File: config.mk
export PLATFORM = asap7
export DESIGN_NAME = commit_mem_port_flat
export DESIGN_NICKNAME = d
export VERILOG_FILES = /design/src/rtl/commit_mem_port_pkg.sv /design/src/rtl/commit_mem_port_if.sv /design/src/rtl/commit_mem_port_load_extend.sv /design/src/rtl/commit_mem_port.sv /design/src/flat_wrapper.sv
export SDC_FILE = /design/constraint.sdc
export NUM_CORES = 1
export LEC_CHECK = 0
export BUFFER_PORTS_ARGS = -buffer_cell BUFx4_ASAP7_75t_R
export CAP_MARGIN = 20
export CORE_MARGIN = 0.5
export CORE_UTILIZATION = 50
export CORNER = TC
export DETAILED_ROUTE_END_ITERATION = 10
export GPL_TIMING_DRIVEN = 1
export PLACE_DENSITY = 0.76
export SLEW_MARGIN = 20
export SYNTH_ARGS = -nofsm -noshare
export SYNTH_HDL_FRONTEND = slang
export SYNTH_SLANG_ARGS = --single-unit
export TNS_END_PERCENT = 20
File: constraint.sdc
# times in ps, capacitances in fF
create_clock -name clk -period 445 [get_ports clk]
set_input_delay 66.75 -clock clk [delete_from_list [all_inputs] [get_ports clk]]
set_output_delay 66.75 -clock clk [all_outputs]
set_load 0.5 [all_outputs]
File: src/rtl/commit_mem_port_pkg.sv
// rtl/commit_mem_port_pkg.sv - shared widths, IO window and state encoding for the commit memory port
package commit_mem_port_pkg;

    localparam int          CMP_ADDR_W  = 32;
    localparam int          CMP_DATA_W  = 32;
    localparam logic [31:0] CMP_IO_BASE = 32'h0003_0000;

    typedef enum logic [1:0] {
        CMP_IDLE,
        CMP_WR,
        CMP_RD,
        CMP_RD_TAIL
    } cmp_state_t;

    // Index of the final byte of an access; anything but 1 or 2 bytes is a word.
    function automatic logic [1:0] size_last(input logic [5:0] size);
        case (size)
            6'd1:    size_last = 2'd0;
            6'd2:    size_last = 2'd1;
            default: size_last = 2'd3;
        endcase
    endfunction

endpackage

File: src/rtl/commit_mem_port_if.sv
// rtl/commit_mem_port_if.sv - byte-wide RAM/IO bus shared with fetch through the arbiter
interface commit_mem_port_if #(
    parameter int ADDR_W = 32
);
    logic              bus_req;
    logic              bus_gnt;
    logic [ADDR_W-1:0] mem_a;
    logic [7:0]        mem_dout;
    logic              mem_wr;
    logic [7:0]        mem_din;
    logic              io_buffer_full;

    modport master (
        output bus_req, mem_a, mem_dout, mem_wr,
        input  bus_gnt, mem_din, io_buffer_full
    );

    modport slave (
        input  bus_req, mem_a, mem_dout, mem_wr,
        output bus_gnt, mem_din, io_buffer_full
    );
endinterface

File: src/rtl/commit_mem_port_load_extend.sv
// rtl/commit_mem_port_load_extend.sv - sign/zero extension of an assembled little-endian load
module commit_mem_port_load_extend (
    input  logic [31:0] raw,
    input  logic [1:0]  last,
    input  logic        sgn,
    output logic [31:0] ext
);
    always_comb begin
        ext = raw;
        case (last)
            2'd0:    ext = {{24{sgn & raw[7]}},  raw[7:0]};
            2'd1:    ext = {{16{sgn & raw[15]}}, raw[15:0]};
            default: ext = raw;
        endcase
    end
endmodule

File: src/rtl/commit_mem_port.sv
// rtl/commit_mem_port.sv - serializes committed stores and IO loads onto the byte-wide memory bus
module commit_mem_port
    import commit_mem_port_pkg::*;
#(
    parameter int                ADDR_W  = CMP_ADDR_W,
    parameter int                DATA_W  = CMP_DATA_W,
    parameter logic [ADDR_W-1:0] IO_BASE = ADDR_W'(CMP_IO_BASE)
) (
    input  logic              clk,
    input  logic              rst,
    input  logic              rdy,
    input  logic              clear,
    input  logic              if_out_mem,
    input  logic [5:0]        out_mem_size,
    input  logic [ADDR_W-1:0] out_mem_addr,
    input  logic [DATA_W-1:0] out_mem_data,
    input  logic              if_out_mem_io,
    input  logic [ADDR_W-1:0] io_addr,
    input  logic [2:0]        io_size,
    input  logic              io_signed,
    output logic              if_stored,
    output logic              if_get_mem,
    output logic [DATA_W-1:0] data_mem,
    commit_mem_port_if.master bus
);
    cmp_state_t        state, state_n;
    logic [1:0]        cnt, cnt_n, last, last_n, pidx, pidx_n;
    logic [ADDR_W-1:0] addr, addr_n;
    logic [DATA_W-1:0] data, data_n, data_mem_n;
    logic              sgn, sgn_n, pend, pend_n;
    logic              stored_n, get_n;
    logic [31:0]       rbuf, rbuf_n, assembled, extended;
    logic              in_wr, in_rd, io_blocked, issue;

    assign in_wr      = (state == CMP_WR);
    assign in_rd      = (state == CMP_RD);
    // Only IO writes back off on a full sink; IO reads are never held.
    assign io_blocked = in_wr && (addr >= IO_BASE) && bus.io_buffer_full;
    assign issue      = (in_wr || in_rd) && bus.bus_gnt && rdy && !io_blocked;

    assign bus.bus_req  = in_wr || in_rd;
    assign bus.mem_wr   = issue && in_wr;
    assign bus.mem_a    = issue ? addr + ADDR_W'(cnt) : '0;
    assign bus.mem_dout = in_wr ? data[{cnt, 3'b000} +: 8] : 8'h00;

    // The byte read last cycle lands on mem_din now, even when the bus is frozen.
    always_comb begin
        assembled = rbuf;
        if (pend) assembled[{pidx, 3'b000} +: 8] = bus.mem_din;
    end

    commit_mem_port_load_extend u_load_extend (
        .raw  (assembled),
        .last (last),
        .sgn  (sgn),
        .ext  (extended)
    );

    always_comb begin
        state_n    = state;
        cnt_n      = cnt;
        last_n     = last;
        pidx_n     = pidx;
        addr_n     = addr;
        data_n     = data;
        sgn_n      = sgn;
        pend_n     = 1'b0;
        rbuf_n     = assembled;
        stored_n   = 1'b0;
        get_n      = 1'b0;
        data_mem_n = data_mem;
        if (rdy) begin
            case (state)
                CMP_IDLE: begin
                    if (if_out_mem) begin
                        state_n = CMP_WR;
                        cnt_n   = 2'd0;
                        addr_n  = out_mem_addr;
                        data_n  = out_mem_data;
                        last_n  = size_last(out_mem_size);
                    end else if (if_out_mem_io) begin
                        state_n = CMP_RD;
                        cnt_n   = 2'd0;
                        addr_n  = io_addr;
                        last_n  = size_last({3'b000, io_size});
                        sgn_n   = io_signed;
                        rbuf_n  = '0;
                    end
                end
                CMP_WR: begin
                    if (issue) begin
                        if (cnt == last) begin
                            state_n  = CMP_IDLE;
                            cnt_n    = 2'd0;
                            stored_n = 1'b1;
                        end else begin
                            cnt_n = cnt + 2'd1;
                        end
                    end
                end
                CMP_RD: begin
                    if (clear) begin
                        state_n = CMP_IDLE;
                        cnt_n   = 2'd0;
                    end else if (issue) begin
                        pend_n = 1'b1;
                        pidx_n = cnt;
                        if (cnt == last) begin
                            state_n = CMP_RD_TAIL;
                            cnt_n   = 2'd0;
                        end else begin
                            cnt_n = cnt + 2'd1;
                        end
                    end
                end
                CMP_RD_TAIL: begin
                    state_n = CMP_IDLE;
                    if (!clear) begin
                        data_mem_n = extended;
                        get_n      = 1'b1;
                    end
                end
            endcase
        end
    end

    always_ff @(posedge clk) begin
        if (!rst) begin
            state      <= CMP_IDLE;
            cnt        <= 2'd0;
            last       <= 2'd0;
            pidx       <= 2'd0;
            addr       <= '0;
            data       <= '0;
            sgn        <= 1'b0;
            pend       <= 1'b0;
            rbuf       <= '0;
            if_stored  <= 1'b0;
            if_get_mem <= 1'b0;
            data_mem   <= '0;
        end else begin
            state      <= state_n;
            cnt        <= cnt_n;
            last       <= last_n;
            pidx       <= pidx_n;
            addr       <= addr_n;
            data       <= data_n;
            sgn        <= sgn_n;
            pend       <= pend_n;
            rbuf       <= rbuf_n;
            if_stored  <= stored_n;
            if_get_mem <= get_n;
            data_mem   <= data_mem_n;
        end
    end
endmodule
File: src/flat_wrapper.sv
// flat-port wrapper written by rule: the top's interface ports become plain ports
module commit_mem_port_flat import commit_mem_port_pkg::*;
#(
    parameter int                ADDR_W  = CMP_ADDR_W,
    parameter int                DATA_W  = CMP_DATA_W,
    parameter logic [ADDR_W-1:0] IO_BASE = ADDR_W'(CMP_IO_BASE)
)
  (clk, rst, rdy, clear, if_out_mem, out_mem_size, out_mem_addr, out_mem_data, if_out_mem_io, io_addr, io_size, io_signed, if_stored, if_get_mem, data_mem, bus_bus_req, bus_mem_a, bus_mem_dout, bus_mem_wr, bus_bus_gnt, bus_mem_din, bus_io_buffer_full);
  commit_mem_port_if #(.ADDR_W(ADDR_W)) bus_i ();
  input  logic clk;
  input  logic rst;
  input  logic rdy;
  input  logic clear;
  input  logic if_out_mem;
  input  logic [5:0] out_mem_size;
  input  logic [ADDR_W-1:0] out_mem_addr;
  input  logic [DATA_W-1:0] out_mem_data;
  input  logic if_out_mem_io;
  input  logic [ADDR_W-1:0] io_addr;
  input  logic [2:0] io_size;
  input  logic io_signed;
  output logic if_stored;
  output logic if_get_mem;
  output logic [DATA_W-1:0] data_mem;
  output wire logic [$bits(bus_i.bus_req)-1:0] bus_bus_req;
  output wire logic [$bits(bus_i.mem_a)-1:0] bus_mem_a;
  output wire logic [$bits(bus_i.mem_dout)-1:0] bus_mem_dout;
  output wire logic [$bits(bus_i.mem_wr)-1:0] bus_mem_wr;
  input wire logic [$bits(bus_i.bus_gnt)-1:0] bus_bus_gnt;
  input wire logic [$bits(bus_i.mem_din)-1:0] bus_mem_din;
  input wire logic [$bits(bus_i.io_buffer_full)-1:0] bus_io_buffer_full;
  assign bus_bus_req = bus_i.bus_req;
  assign bus_mem_a = bus_i.mem_a;
  assign bus_mem_dout = bus_i.mem_dout;
  assign bus_mem_wr = bus_i.mem_wr;
  assign bus_i.bus_gnt = bus_bus_gnt;
  assign bus_i.mem_din = bus_mem_din;
  assign bus_i.io_buffer_full = bus_io_buffer_full;
  commit_mem_port #(.ADDR_W(ADDR_W), .DATA_W(DATA_W), .IO_BASE(IO_BASE)) u_core (.clk(clk), .rst(rst), .rdy(rdy), .clear(clear), .if_out_mem(if_out_mem), .out_mem_size(out_mem_size), .out_mem_addr(out_mem_addr), .out_mem_data(out_mem_data), .if_out_mem_io(if_out_mem_io), .io_addr(io_addr), .io_size(io_size), .io_signed(io_signed), .if_stored(if_stored), .if_get_mem(if_get_mem), .data_mem(data_mem), .bus(bus_i));
endmodule
==> results of run 1 <==
cells by family (layout without fill, tap and decap cells):
| logic type | Yosys count | count (layout) | share of synthesized area |
|---|---|---|---|
| compound gates | 266 | 266 | 0.273 |
| xor+xnor | 23 | 23 | 0.0337 |
| fa+ha+maj | 1 | 1 | 0.00187 |
| buf+inv | 139 | 316 | 0.0793 |
| flops | 140 | 140 | 0.373 |
| simple gates | 288 | 288 | 0.239 |
stage by stage:
step | cells | hold slack, ps | total power, mW
after global routing | 1142 | 8.07 | 0.997
after floorplan | 857 | 58.7 | 0.542
after CTS | 1141 | 12.5 | 0.977
after detailed placement | 1104 | 60.8 | 0.586
after global placement | 1104 | 61.1 | 0.585
final | 1142 | 13.2 | 0.973
power by group through the flow:
stage	logic, mW	registers, mW	clock network (mW)
CTS	0.154	0.422	0.401
floorplan	0.112	0.430	0
global route	0.161	0.423	0.413
global placement	0.151	0.434	0
detailed placement	0.152	0.434	0
finish	0.154	0.422	0.397
what timing repair did:
action                     in CTS  in global routing
resized for setup              19                  1
pin swaps                      18                  5
setup endpoints to repair      32                 33
setup buffers                   3                  1
gates cloned                    2                  0
hold buffers                    0                  0
sequential cells by signal, summed over array words and instances, names as in the netlist:
register	flops
u_core.addr	32
u_core.data	32
u_core.data_mem	32
u_core.if_get_mem	1
u_core.rbuf	32
u_core.last	2
u_core.sgn	1
u_core.state	2
u_core.if_stored	1
u_core.pidx	2
u_core.cnt	2
u_core.pend	1
cell usage after synthesis (all sizes together), types with 7 or more instances:
library cell / n / share of area
AND2: 66 / 0.054
AND3: 20 / 0.016
AND4: 8 / 0.0075
AO21: 60 / 0.048
AO221: 7 / 0.0093
AOI221: 8 / 0.015
BUF: 72 / 0.052
DFFHQN: 140 / 0.37
INV: 67 / 0.027
NAND2: 113 / 0.090
NOR2: 20 / 0.016
OA21: 42 / 0.039
OA211: 136 / 0.14
OAI21: 10 / 0.011
OR3: 27 / 0.022
OR4: 17 / 0.016
OR5: 9 / 0.0096
XNOR2: 7 / 0.010
XOR2: 16 / 0.023
final cells by class:
type,count,share of cell area
Multi-Input combinational cell,578,0.443
Timing Repair Buffer,217,0.165
Sequential cell,140,0.302
Tap cell,108,0.0233
Clock inverter,8,0.00884
Inverter,67,0.0219
Clock buffer,24,0.0363
final timing paths:
path                                           from             endpoint  slack, ps  cells past startpoint
worst min-delay path                            rdy          u_core.pend         13                      2
worst max register to register       u_core.last[1]  u_core.data_mem[28]        101                      5
worst min register to register  u_core.data_mem[12]  u_core.data_mem[12]         61                      1
worst max-delay path                 u_core.addr[0]        bus_mem_a[23]        -44                      9
critical path: cells and delay by family, from the launching register on:
| kind | cells | cell delay, ps |
|---|---|---|
| AND/OR/NAND/NOR | 4 | 157 |
| flip-flops | 1 | 53 |
| buffers and inverters | 3 | 61 |
| XOR/XNOR | 1 | 38 |
| adder cells (fa/ha/maj) | 1 | 28 |
routing by layer:
layer  track usage  wire, um  share of wire
M2           0.253       861           0.38
M3           0.209      1050           0.47
M4          0.0478       252           0.11
M5          0.0325        82          0.037
M6               0         0              0
M7               0         0              0
==> metrics.md, run 1 <==
| Metric | Value |
|---|---|
| Status | `finished, violations left` |
| Failing checks | `setup timing` |
| Final TNS setup | `-693 ps` |
| Core box area | `215 sq um` |
| P&R area growth vs syn | `23.6%` |
| Yosys warnings | `1` |
| Drt first pass iters | `4` |
| Hold crit path type | `in2reg` |
| H-Tree Depth | `4` |
| Post-DP HPWL | `1590 um` |
| Internal power | `730 uW` |
| Largest net degree at the start of global routing | `69` |
| Die X | `15.8 um` |
| CP max-delay cell | `OR5x1` |
| Crit path time final | `489 ps` |
| RSZ-0062 raised after global routing | `true` |
| Sw frac | `0.250` |
| Core Util, Final | `0.630` |
| GPL Wtd Cong | `0.556` |
| Finish-stage setup viols | `25` |
| Rows | `54` |
| Max Cap Viol | `0` |
| Cell variety after synth | `29` |
| Max-slew violations | `0` |
| CP arrival | `422 ps` |
| Die height | `15.8 um` |
| Static leakage | `140 nW` |
| Clock sink count | `140` |
| Clk_skew | `6.86 ps` |
| DP Area | `128 sq um` |
| Grt total ovfl | `0` |
| Final hold viol count | `0` |
| Root Buffer | `BUFx4` |
| PD cells | `7190 nW/um^2` |
| Worst path max stage delay | `55 ps` |
| FF/Latch Area | `40.8 sq um` |
| Peak VDD IR | `3.46 mV` |
| Most common cell after layout, fill and taps aside | `BUFx4` |
| Post-DR vias/cell | `7.20` |
| Post-synthesis sequential area ratio | `0.373` |
| Remaining antenna violation count | `0` |
| Drt wl/cell | `1.97 um` |
| Register bit total from synthesis | `140` |
| Worst-Skew Late Latency | `85 ps` |
| Syn_nets | `980` |
| Post-synthesis async set-or-reset flop share | `0` |
| Fillers | `1144` |
| Main synth FF type | `DFFHQNx1` |
| Crit path kind | `reg2out` |
| Period utilization | `1.10` |
| Global-route wire length before repair | `3570 um` |
| F_max | `2.05 GHz` |
| DR vias | `8220` |
| Clk pwr share | `0.408` |
| Port Buffers | `197` |
| GRT Total Usage | `0.110` |
| Switch Pwr | `244 uW` |
| CTS clock-pin slew for the worst setup and hold paths | `15 ps` |
| CTS tree | `done` |
| Worst-margin pin slew | `205 ps` |
| N_diodes | `0` |
| Starting Density | `0.509` |
| Multi-input logic area | `60.0 sq um` |
| Nets | `1144` |
| Worst relative slew slack | `0.359` |
| CP Max Fanout | `6` |
| Mapped Area | `109 sq um` |
| CTS Buf Count | `17` |
| Share of layout cells above drive strength 1 | `0.513` |
| Critical Path Source Type | `flop` |
| Clk buf depth | `2` |
| Placement Setup Slack | `27.1 ps` |
| Design area | `135 sq um` |
| Flop pwr share | `0.434` |
| Num ports | `198` |
| Post-Syn Instances | `857` |
| Final WS setup | `-43.7 ps` |
| Commonest cells after routing, fill and taps aside | `BUFx4 (188), DFFHQNx1 (139), OA211x2 (136), NAND2x1 (113), INVx1 (66)` |
| Critical path required time | `378 ps` |
| Crit. End Element | `primary output` |
| Initial DRC Count | `284` |
| Worst-path cell chain | `OR2x2, FAx1, INVx1, OR4x1, BUFx6f, OR5x1, XOR2x2, AND2x2, BUFx6f` |
| Gate power share | `0.158` |
| Syn_area_per_cell | `0.128 sq um` |
| Die area | `249 sq um` |
| Total routed wirelength | `2250 um` |
| Remaining DRCs | `0` |
| Most used cell, CP | `BUFx6f` |
| Vias in the first global route | `7445` |
Note: power is estimated with default switching activity, not from simulation.
==> run 2, diff against run 1 <==
--- a/config.mk
+++ b/config.mk
@@ -13,6 +13,7 @@
 export DETAILED_ROUTE_END_ITERATION = 10
 export GPL_TIMING_DRIVEN = 1
 export PLACE_DENSITY = 0.76
+export RECOVER_POWER = 100
 export SLEW_MARGIN = 20
 export SYNTH_ARGS = -nofsm -noshare
 export SYNTH_HDL_FRONTEND = slang
==> run 2 against run 1 <==
  * The run still ends with setup timing unresolved
  * Design area is 0.12% lower
  * Utilization is 0.075 points lower
  * First-iteration DRC count is 8.1% lower
  * Fmax hardly changed
  * Global-route usage stayed put
  * Sequential cell count stayed put
  * Critical path depth stayed put
  * Sequential power hardly changed
  * Register-to-register slack worse by 68 ps
  * Count of clock-buffer cells in the layout stayed put
  * Routed wire length stayed put
==> metrics.md, run 2 (same netlist as run 1, synthesis figures left out) <==
| Metric | Value |
|---|---|
| Status | `finished, violations left` |
| Failing checks | `setup timing` |
| Root Buffer | `BUFx4` |
| Internal power | `731 uW` |
| Most common cell after layout, fill and taps aside | `BUFx4` |
| Routed wl M4 | `257 um` |
| GRT Total Usage | `0.110` |
| Nets | `1144` |
| Port Buffers | `197` |
| Static leakage | `139 nW` |
| R2R Path Start | `u_core.state[1]` |
| CP max-delay cell | `OR5x1` |
| Worst-Skew Late Latency | `85 ps` |
| Worst-case reg-to-reg path depth | `7` |
| Global-route wire length before repair | `3570 um` |
| Critical Path Source Type | `flop` |
| CTS Buf Count | `17` |
| Flop pwr share | `0.433` |
| Num ports | `198` |
| Worst relative slew slack | `0.0763` |
| Worst-path cell chain | `OR2x2, FAx1, INVx1, OR4x1, BUFx6f, OR5x1, XOR2x2, AND2x2, BUFx6f` |
| DR vias | `8256` |
| Grt total ovfl | `0` |
| Switch Pwr | `243 uW` |
| Crit path max-delay family | `simple AND/OR/NAND/NOR gates` |
| Remaining antenna violation count | `0` |
| Clk_skew | `6.90 ps` |
| Finish-stage setup viols | `31` |
| M2 usage | `0.253` |
| GPL Wtd Cong | `0.556` |
| Period utilization | `1.10` |
| Sw frac | `0.250` |
| Initial DRC Count | `261` |
| Cells after DPL | `1104` |
| F_max | `2.05 GHz` |
| Critical path required time | `378 ps` |
| Worst path max stage delay | `55 ps` |
| Post-DR vias/cell | `7.23` |
| Placement Setup Slack | `27.1 ps` |
| Final TNS setup | `-705 ps` |
| Grt M3 use | `0.209` |
| WHS Endpoint | `u_core.pend` |
| Flop2flop setup slack | `34 ps` |
| Clock sink count | `140` |
| FF/Latch Area | `40.8 sq um` |
| Largest net degree at the start of global routing | `69` |
| Commonest cells after routing, fill and taps aside | `BUFx4 (188), DFFHQNx1 (139), OA211x2 (136), NAND2x1 (113), INVx1 (66)` |
| Drt wl/cell | `1.97 um` |
| Clk pwr share | `0.408` |
| Drt first pass iters | `4` |
| CP Max Fanout | `6` |
| H-Tree Depth | `4` |
| Rows | `54` |
| Vias in the first global route | `7445` |
| Gate power share | `0.159` |
| CTS clock-pin slew for the worst setup and hold paths | `16 ps` |
| Wire length on M3 | `1060 um` |
| Clk buf depth | `2` |
| Final WS setup | `-43.6 ps` |
| Busiest grt layer | `M2` |
| Starting Density | `0.509` |
| M4 Usage GRT | `0.0478` |
| Die X | `15.8 um` |
| P&R area growth vs syn | `23.5%` |
| Min-delay src | `rdy` |
| CTS tree | `done` |
| # hold bufs at CTS | `0` |
| Max Cap Viol | `0` |
| RSZ-0062 raised after global routing | `true` |
| N_diodes | `0` |
| Total routed wirelength | `2250 um` |
| Hold crit path type | `in2reg` |
| Worst-margin pin slew | `296 ps` |
| R2R Path End | `u_core.addr[13]` |
| Most used cell, CP | `BUFx6f` |
| Hold depth | `2` |
| Post-Layout Cell Count | `1142` |
| CP Buf/Inv Count | `3` |
| Core box area | `215 sq um` |
| Crit path time final | `489 ps` |
| Die area | `249 sq um` |
| Post-DP HPWL | `1590 um` |
| PD cells | `7210 nW/um^2` |
| Share of layout cells above drive strength 1 | `0.512` |
| M2 WL | `847 um` |
| Multi-input logic area | `59.9 sq um` |
| Peak VDD IR | `3.42 mV` |
| Remaining DRCs | `0` |
| Crit. End Element | `primary output` |
| Fillers | `1149` |
| Crit path kind | `reg2out` |
| Die height | `15.8 um` |
| Max-slew violations | `0` |
| CP arrival | `422 ps` |
| Final hold viol count | `0` |
## run 2: per-stage QoR
stage	hold WS (ps)	utilization	power, mW	area, sq um
6_report	11.7	0.629	0.974	135
5_1_grt	8.07	0.629	0.998	135
4_1_cts	12.5	0.629	0.977	135
3_5_place_dp	60.8	0.597	0.586	128
3_3_place_gp	61.1	0.597	0.585	128
2_1_floorplan	58.7	-	0.542	110
## run 2: power by group through the flow
stage,Combinational [mW],Sequential [mW],Clock [mW]
after CTS,0.154,0.422,0.401
after floorplan,0.112,0.430,0
final,0.155,0.422,0.397
after detailed placement,0.152,0.434,0
after global placement,0.151,0.434,0
after global routing,0.162,0.423,0.413
## run 2: worst max-delay path by stage
stage	startpoint	end	slack, ps	depth (start not counted)
3_5_place_dp	u_core.addr[0]	bus_mem_a[23]	27	9
2_1_floorplan	u_core.cnt[0]	bus_mem_a[30]	2	10
3_3_place_gp	u_core.cnt[0]	bus_mem_a[23]	32	9
5_1_grt	u_core.cnt[0]	bus_mem_a[23]	-57	9
4_1_cts	u_core.addr[0]	bus_mem_a[23]	-44	9
6_report	u_core.addr[0]	bus_mem_a[23]	-44	9
## run 2: area by class of cell
cell class	count	share of cell area
multi-input combinational	578	0.443
sequential	140	0.302
timing repair buffer	217	0.164
clock buffer	24	0.0364
tap	108	0.0233
inverter	67	0.0219
clock inverter	8	0.00885
## run 2: timing repair
action                                  in CTS  in global routing
pin swaps                                   18                  5
gates resized for setup                     19                  1
endpoints found under the hold margin        0                  0
cloned                                       2                  0
endpoints found under the setup margin      32                 33
setup buffers                                3                  1
## run 2: layer usage
layer	vias up	share of wire
M1	3330	-
M7	-	0
M4	112	0.11
M6	0	0
M5	2	0.037
M3	473	0.47
M2	4339	0.38
==> run 3, diff against run 2 <==
--- a/config.mk
+++ b/config.mk
@@ -5,10 +5,11 @@
 export SDC_FILE = /design/constraint.sdc
 export NUM_CORES = 1
 export LEC_CHECK = 0
+export ABC_AREA = 1
 export BUFFER_PORTS_ARGS = -buffer_cell BUFx4_ASAP7_75t_R
 export CAP_MARGIN = 20
 export CORE_MARGIN = 0.5
-export CORE_UTILIZATION = 50
+export CORE_UTILIZATION = 51
 export CORNER = TC
 export DETAILED_ROUTE_END_ITERATION = 10
 export GPL_TIMING_DRIVEN = 1
==> run 3 against run 2 <==
  * The flow still finishes with violations (setup timing)
  * First-iteration DRC count fell by 19%
  * Design area up 5.7%
  * Utilization up 1.2 points
  * Largest power group unchanged
  * Clock power is 1% higher
  * Fmax increased by 5.5%
  * Area after synthesis rose by 6.2%
  * Critical path depth rose by 1
  * Routed wire length rose by 14%
  * Non-clock buffer count rose by 1
  * Die area increased by 3.9%
  * Global-route usage grew 1.2 points
==> metrics.md, run 3 <==
| Metric | Value |
|---|---|
| Status | `finished, violations left` |
| Failing checks | `setup timing` |
| Crit. End Element | `primary output` |
| GPL Wtd Cong | `0.571` |
| Remaining DRCs | `0` |
| Global-route wire length before repair | `4110 um` |
| Gate power share | `0.193` |
| Hold depth | `2` |
| Busiest grt layer | `M2` |
| Period utilization | `1.04` |
| M4 Usage GRT | `0.0480` |
| Synth top area cells | `DFFHQNx1 (35%), AO21x1 (9.3%), NAND2x1 (7.4%)` |
| Worst-margin pin slew | `280 ps` |
| Static leakage | `144 nW` |
| Port Buffers | `197` |
| Final hold viol count | `0` |
| Hold crit path type | `in2reg` |
| Die area | `259 sq um` |
| Remaining antenna violation count | `0` |
| Peak VDD IR | `2.94 mV` |
| Crit path kind | `reg2out` |
| Post-synth top cells | `DFFHQNx1 (140), AO21x1 (123), INVx1 (102)` |
| Grt M3 use | `0.228` |
| Sw frac | `0.272` |
| Post-DR vias/cell | `7.10` |
| Worst-case reg-to-reg path depth | `6` |
| Final WS setup | `-18.3 ps` |
| CTS tree | `done` |
| Synth top area share | `0.351` |
| Num ports | `198` |
| Largest net degree at the start of global routing | `65` |
| Initial DRC Count | `211` |
| Clock sink count | `140` |
| Mapped Area | `116 sq um` |
| Share of layout cells above drive strength 1 | `0.413` |
| Critical Path Source Type | `flop` |
| Post-synthesis async set-or-reset flop share | `0` |
| Post-Syn Instances | `957` |
| Yosys warnings | `1` |
| Root Buffer | `BUFx4` |
| Crit path time final | `463 ps` |
| Main synth FF type | `DFFHQNx1` |
| Nets | `1257` |
| Post-DP HPWL | `1870 um` |
| Drt wl/cell | `2.03 um` |
| Core Util, Final | `0.641` |
| Dominant cell type by area after synthesis | `DFFHQNx1` |
| Max-slew violations | `0` |
| Power Total | `1.03 mW` |
| P&R area growth vs syn | `22.9%` |
| Clk pwr share | `0.388` |
| Worst-Skew Late Latency | `86 ps` |
| CP Max Fanout | `7` |
| Rows | `55` |
| Drt first pass iters | `3` |
| Clk_skew | `7.26 ps` |
| Finish-stage setup viols | `23` |
| Register bit total from synthesis | `140` |
| Total routed wirelength | `2560 um` |
| Grt total ovfl | `0` |
| F_max | `2.16 GHz` |
| Syn_area_per_cell | `0.121 sq um` |
| # hold bufs at CTS | `0` |
| Switch Pwr | `281 uW` |
| Cell variety after synth | `37` |
| H-Tree Depth | `4` |
| Post-Layout Cell Count | `1257` |
| Cells after DPL | `1217` |
| M2 usage | `0.288` |
| Commonest cells after routing, fill and taps aside | `BUFx4 (186), DFFHQNx1 (139), AO21x1 (123), INVx1 (99), NAND2x1 (95)` |
| Die height | `16.1 um` |
| PD cells | `7230 nW/um^2` |
| Vias in the first global route | `8434` |
| Max Cap Viol | `0` |
| Starting Density | `0.521` |
| Core box area | `223 sq um` |
| RSZ-0062 raised after global routing | `true` |
| Clk buf depth | `2` |
| Most common cell after layout, fill and taps aside | `BUFx4` |
| GRT Total Usage | `0.122` |
| CTS clock-pin slew for the worst setup and hold paths | `18 ps` |
| Internal power | `752 uW` |
| CP arrival | `397 ps` |
| Critical path required time | `378 ps` |
| Worst relative slew slack | `0.124` |
| DR vias | `8925` |
| Post-synthesis sequential area ratio | `0.351` |
| Syn_nets | `1080` |
| Flop pwr share | `0.419` |
| Most common cell in the synthesized netlist | `DFFHQNx1` |
| Placement Setup Slack | `3.25 ps` |
| CTS Buf Count | `17` |
| N_diodes | `0` |
| Die X | `16.1 um` |
[run 3: per-stage QoR]
step | instance area (sq um) | hold slack [ps] | setup TNS (ps)
2_1_floorplan | 116 | 64.4 | 0
3_3_place_gp | 136 | 66.0 | 0
3_5_place_dp | 136 | 66.1 | 0
4_1_cts | 143 | 11.8 | -152
5_1_grt | 143 | 6.89 | -675
6_report | 143 | 12.0 | -207
[run 3: area by class of cell]
type,count,area [sq um]
clock buffer,24,4.91
clock inverter,8,1.01
fill,1232,80.0
inverter,108,4.93
tap,110,3.21
timing repair buffer,218,22.2
multi-input combinational,649,65.8
sequential,140,40.8
[run 3: critical path: stages (launching register included)]
cell and delay, ps:
DFFHQNx1 58, INVx2 18, NAND2x2 13, FAx1 38, NAND2x2 20, NOR2x2 18
AND3x4 42, NAND3x1 23, XOR2x2 39, NOR2x1 10, BUFx4 28
[run 3: timing repair]
item,in CTS,in global routing
setup buffers,7,1
resized for setup,29,4
pin swaps,16,11
endpoints found under the setup margin,31,31
[run 3: worst paths after layout]
| path | start | to | slack, ps |
|---|---|---|---|
| setup / recovery | u_core.cnt[0] | bus_mem_a[20] | -18 |
| hold / removal | io_signed | u_core.sgn | 12 |
| setup reg to reg | u_core.state[1] | u_core.data_mem[13] | 19 |
| hold reg to reg | u_core.rbuf[4] | u_core.data_mem[4] | 62 |
[run 3: logic make-up after synthesis]
family | after synthesis | share of synthesized area
fa+ha+maj | 1 | 0.00176
buf+inv | 168 | 0.0867
compound gates | 341 | 0.304
flops | 140 | 0.351
xor+xnor | 5 | 0.00690
simple gates | 302 | 0.250
[run 3: power groups by stage]
stage	registers [mW]	clock network (mW)	logic (mW)
2_1_floorplan	0.439	0	0.149
3_3_place_gp	0.446	0	0.194
3_5_place_dp	0.446	0	0.194
4_1_cts	0.434	0.404	0.198
5_1_grt	0.434	0.418	0.208
6_report	0.433	0.401	0.199
[run 3: per-layer routing]
metal / share of wire / wire (um)
M7: 0 / 0
M6: 0 / 0
M2: 0.39 / 991
M4: 0.11 / 277
M3: 0.46 / 1190
M5: 0.039 / 99
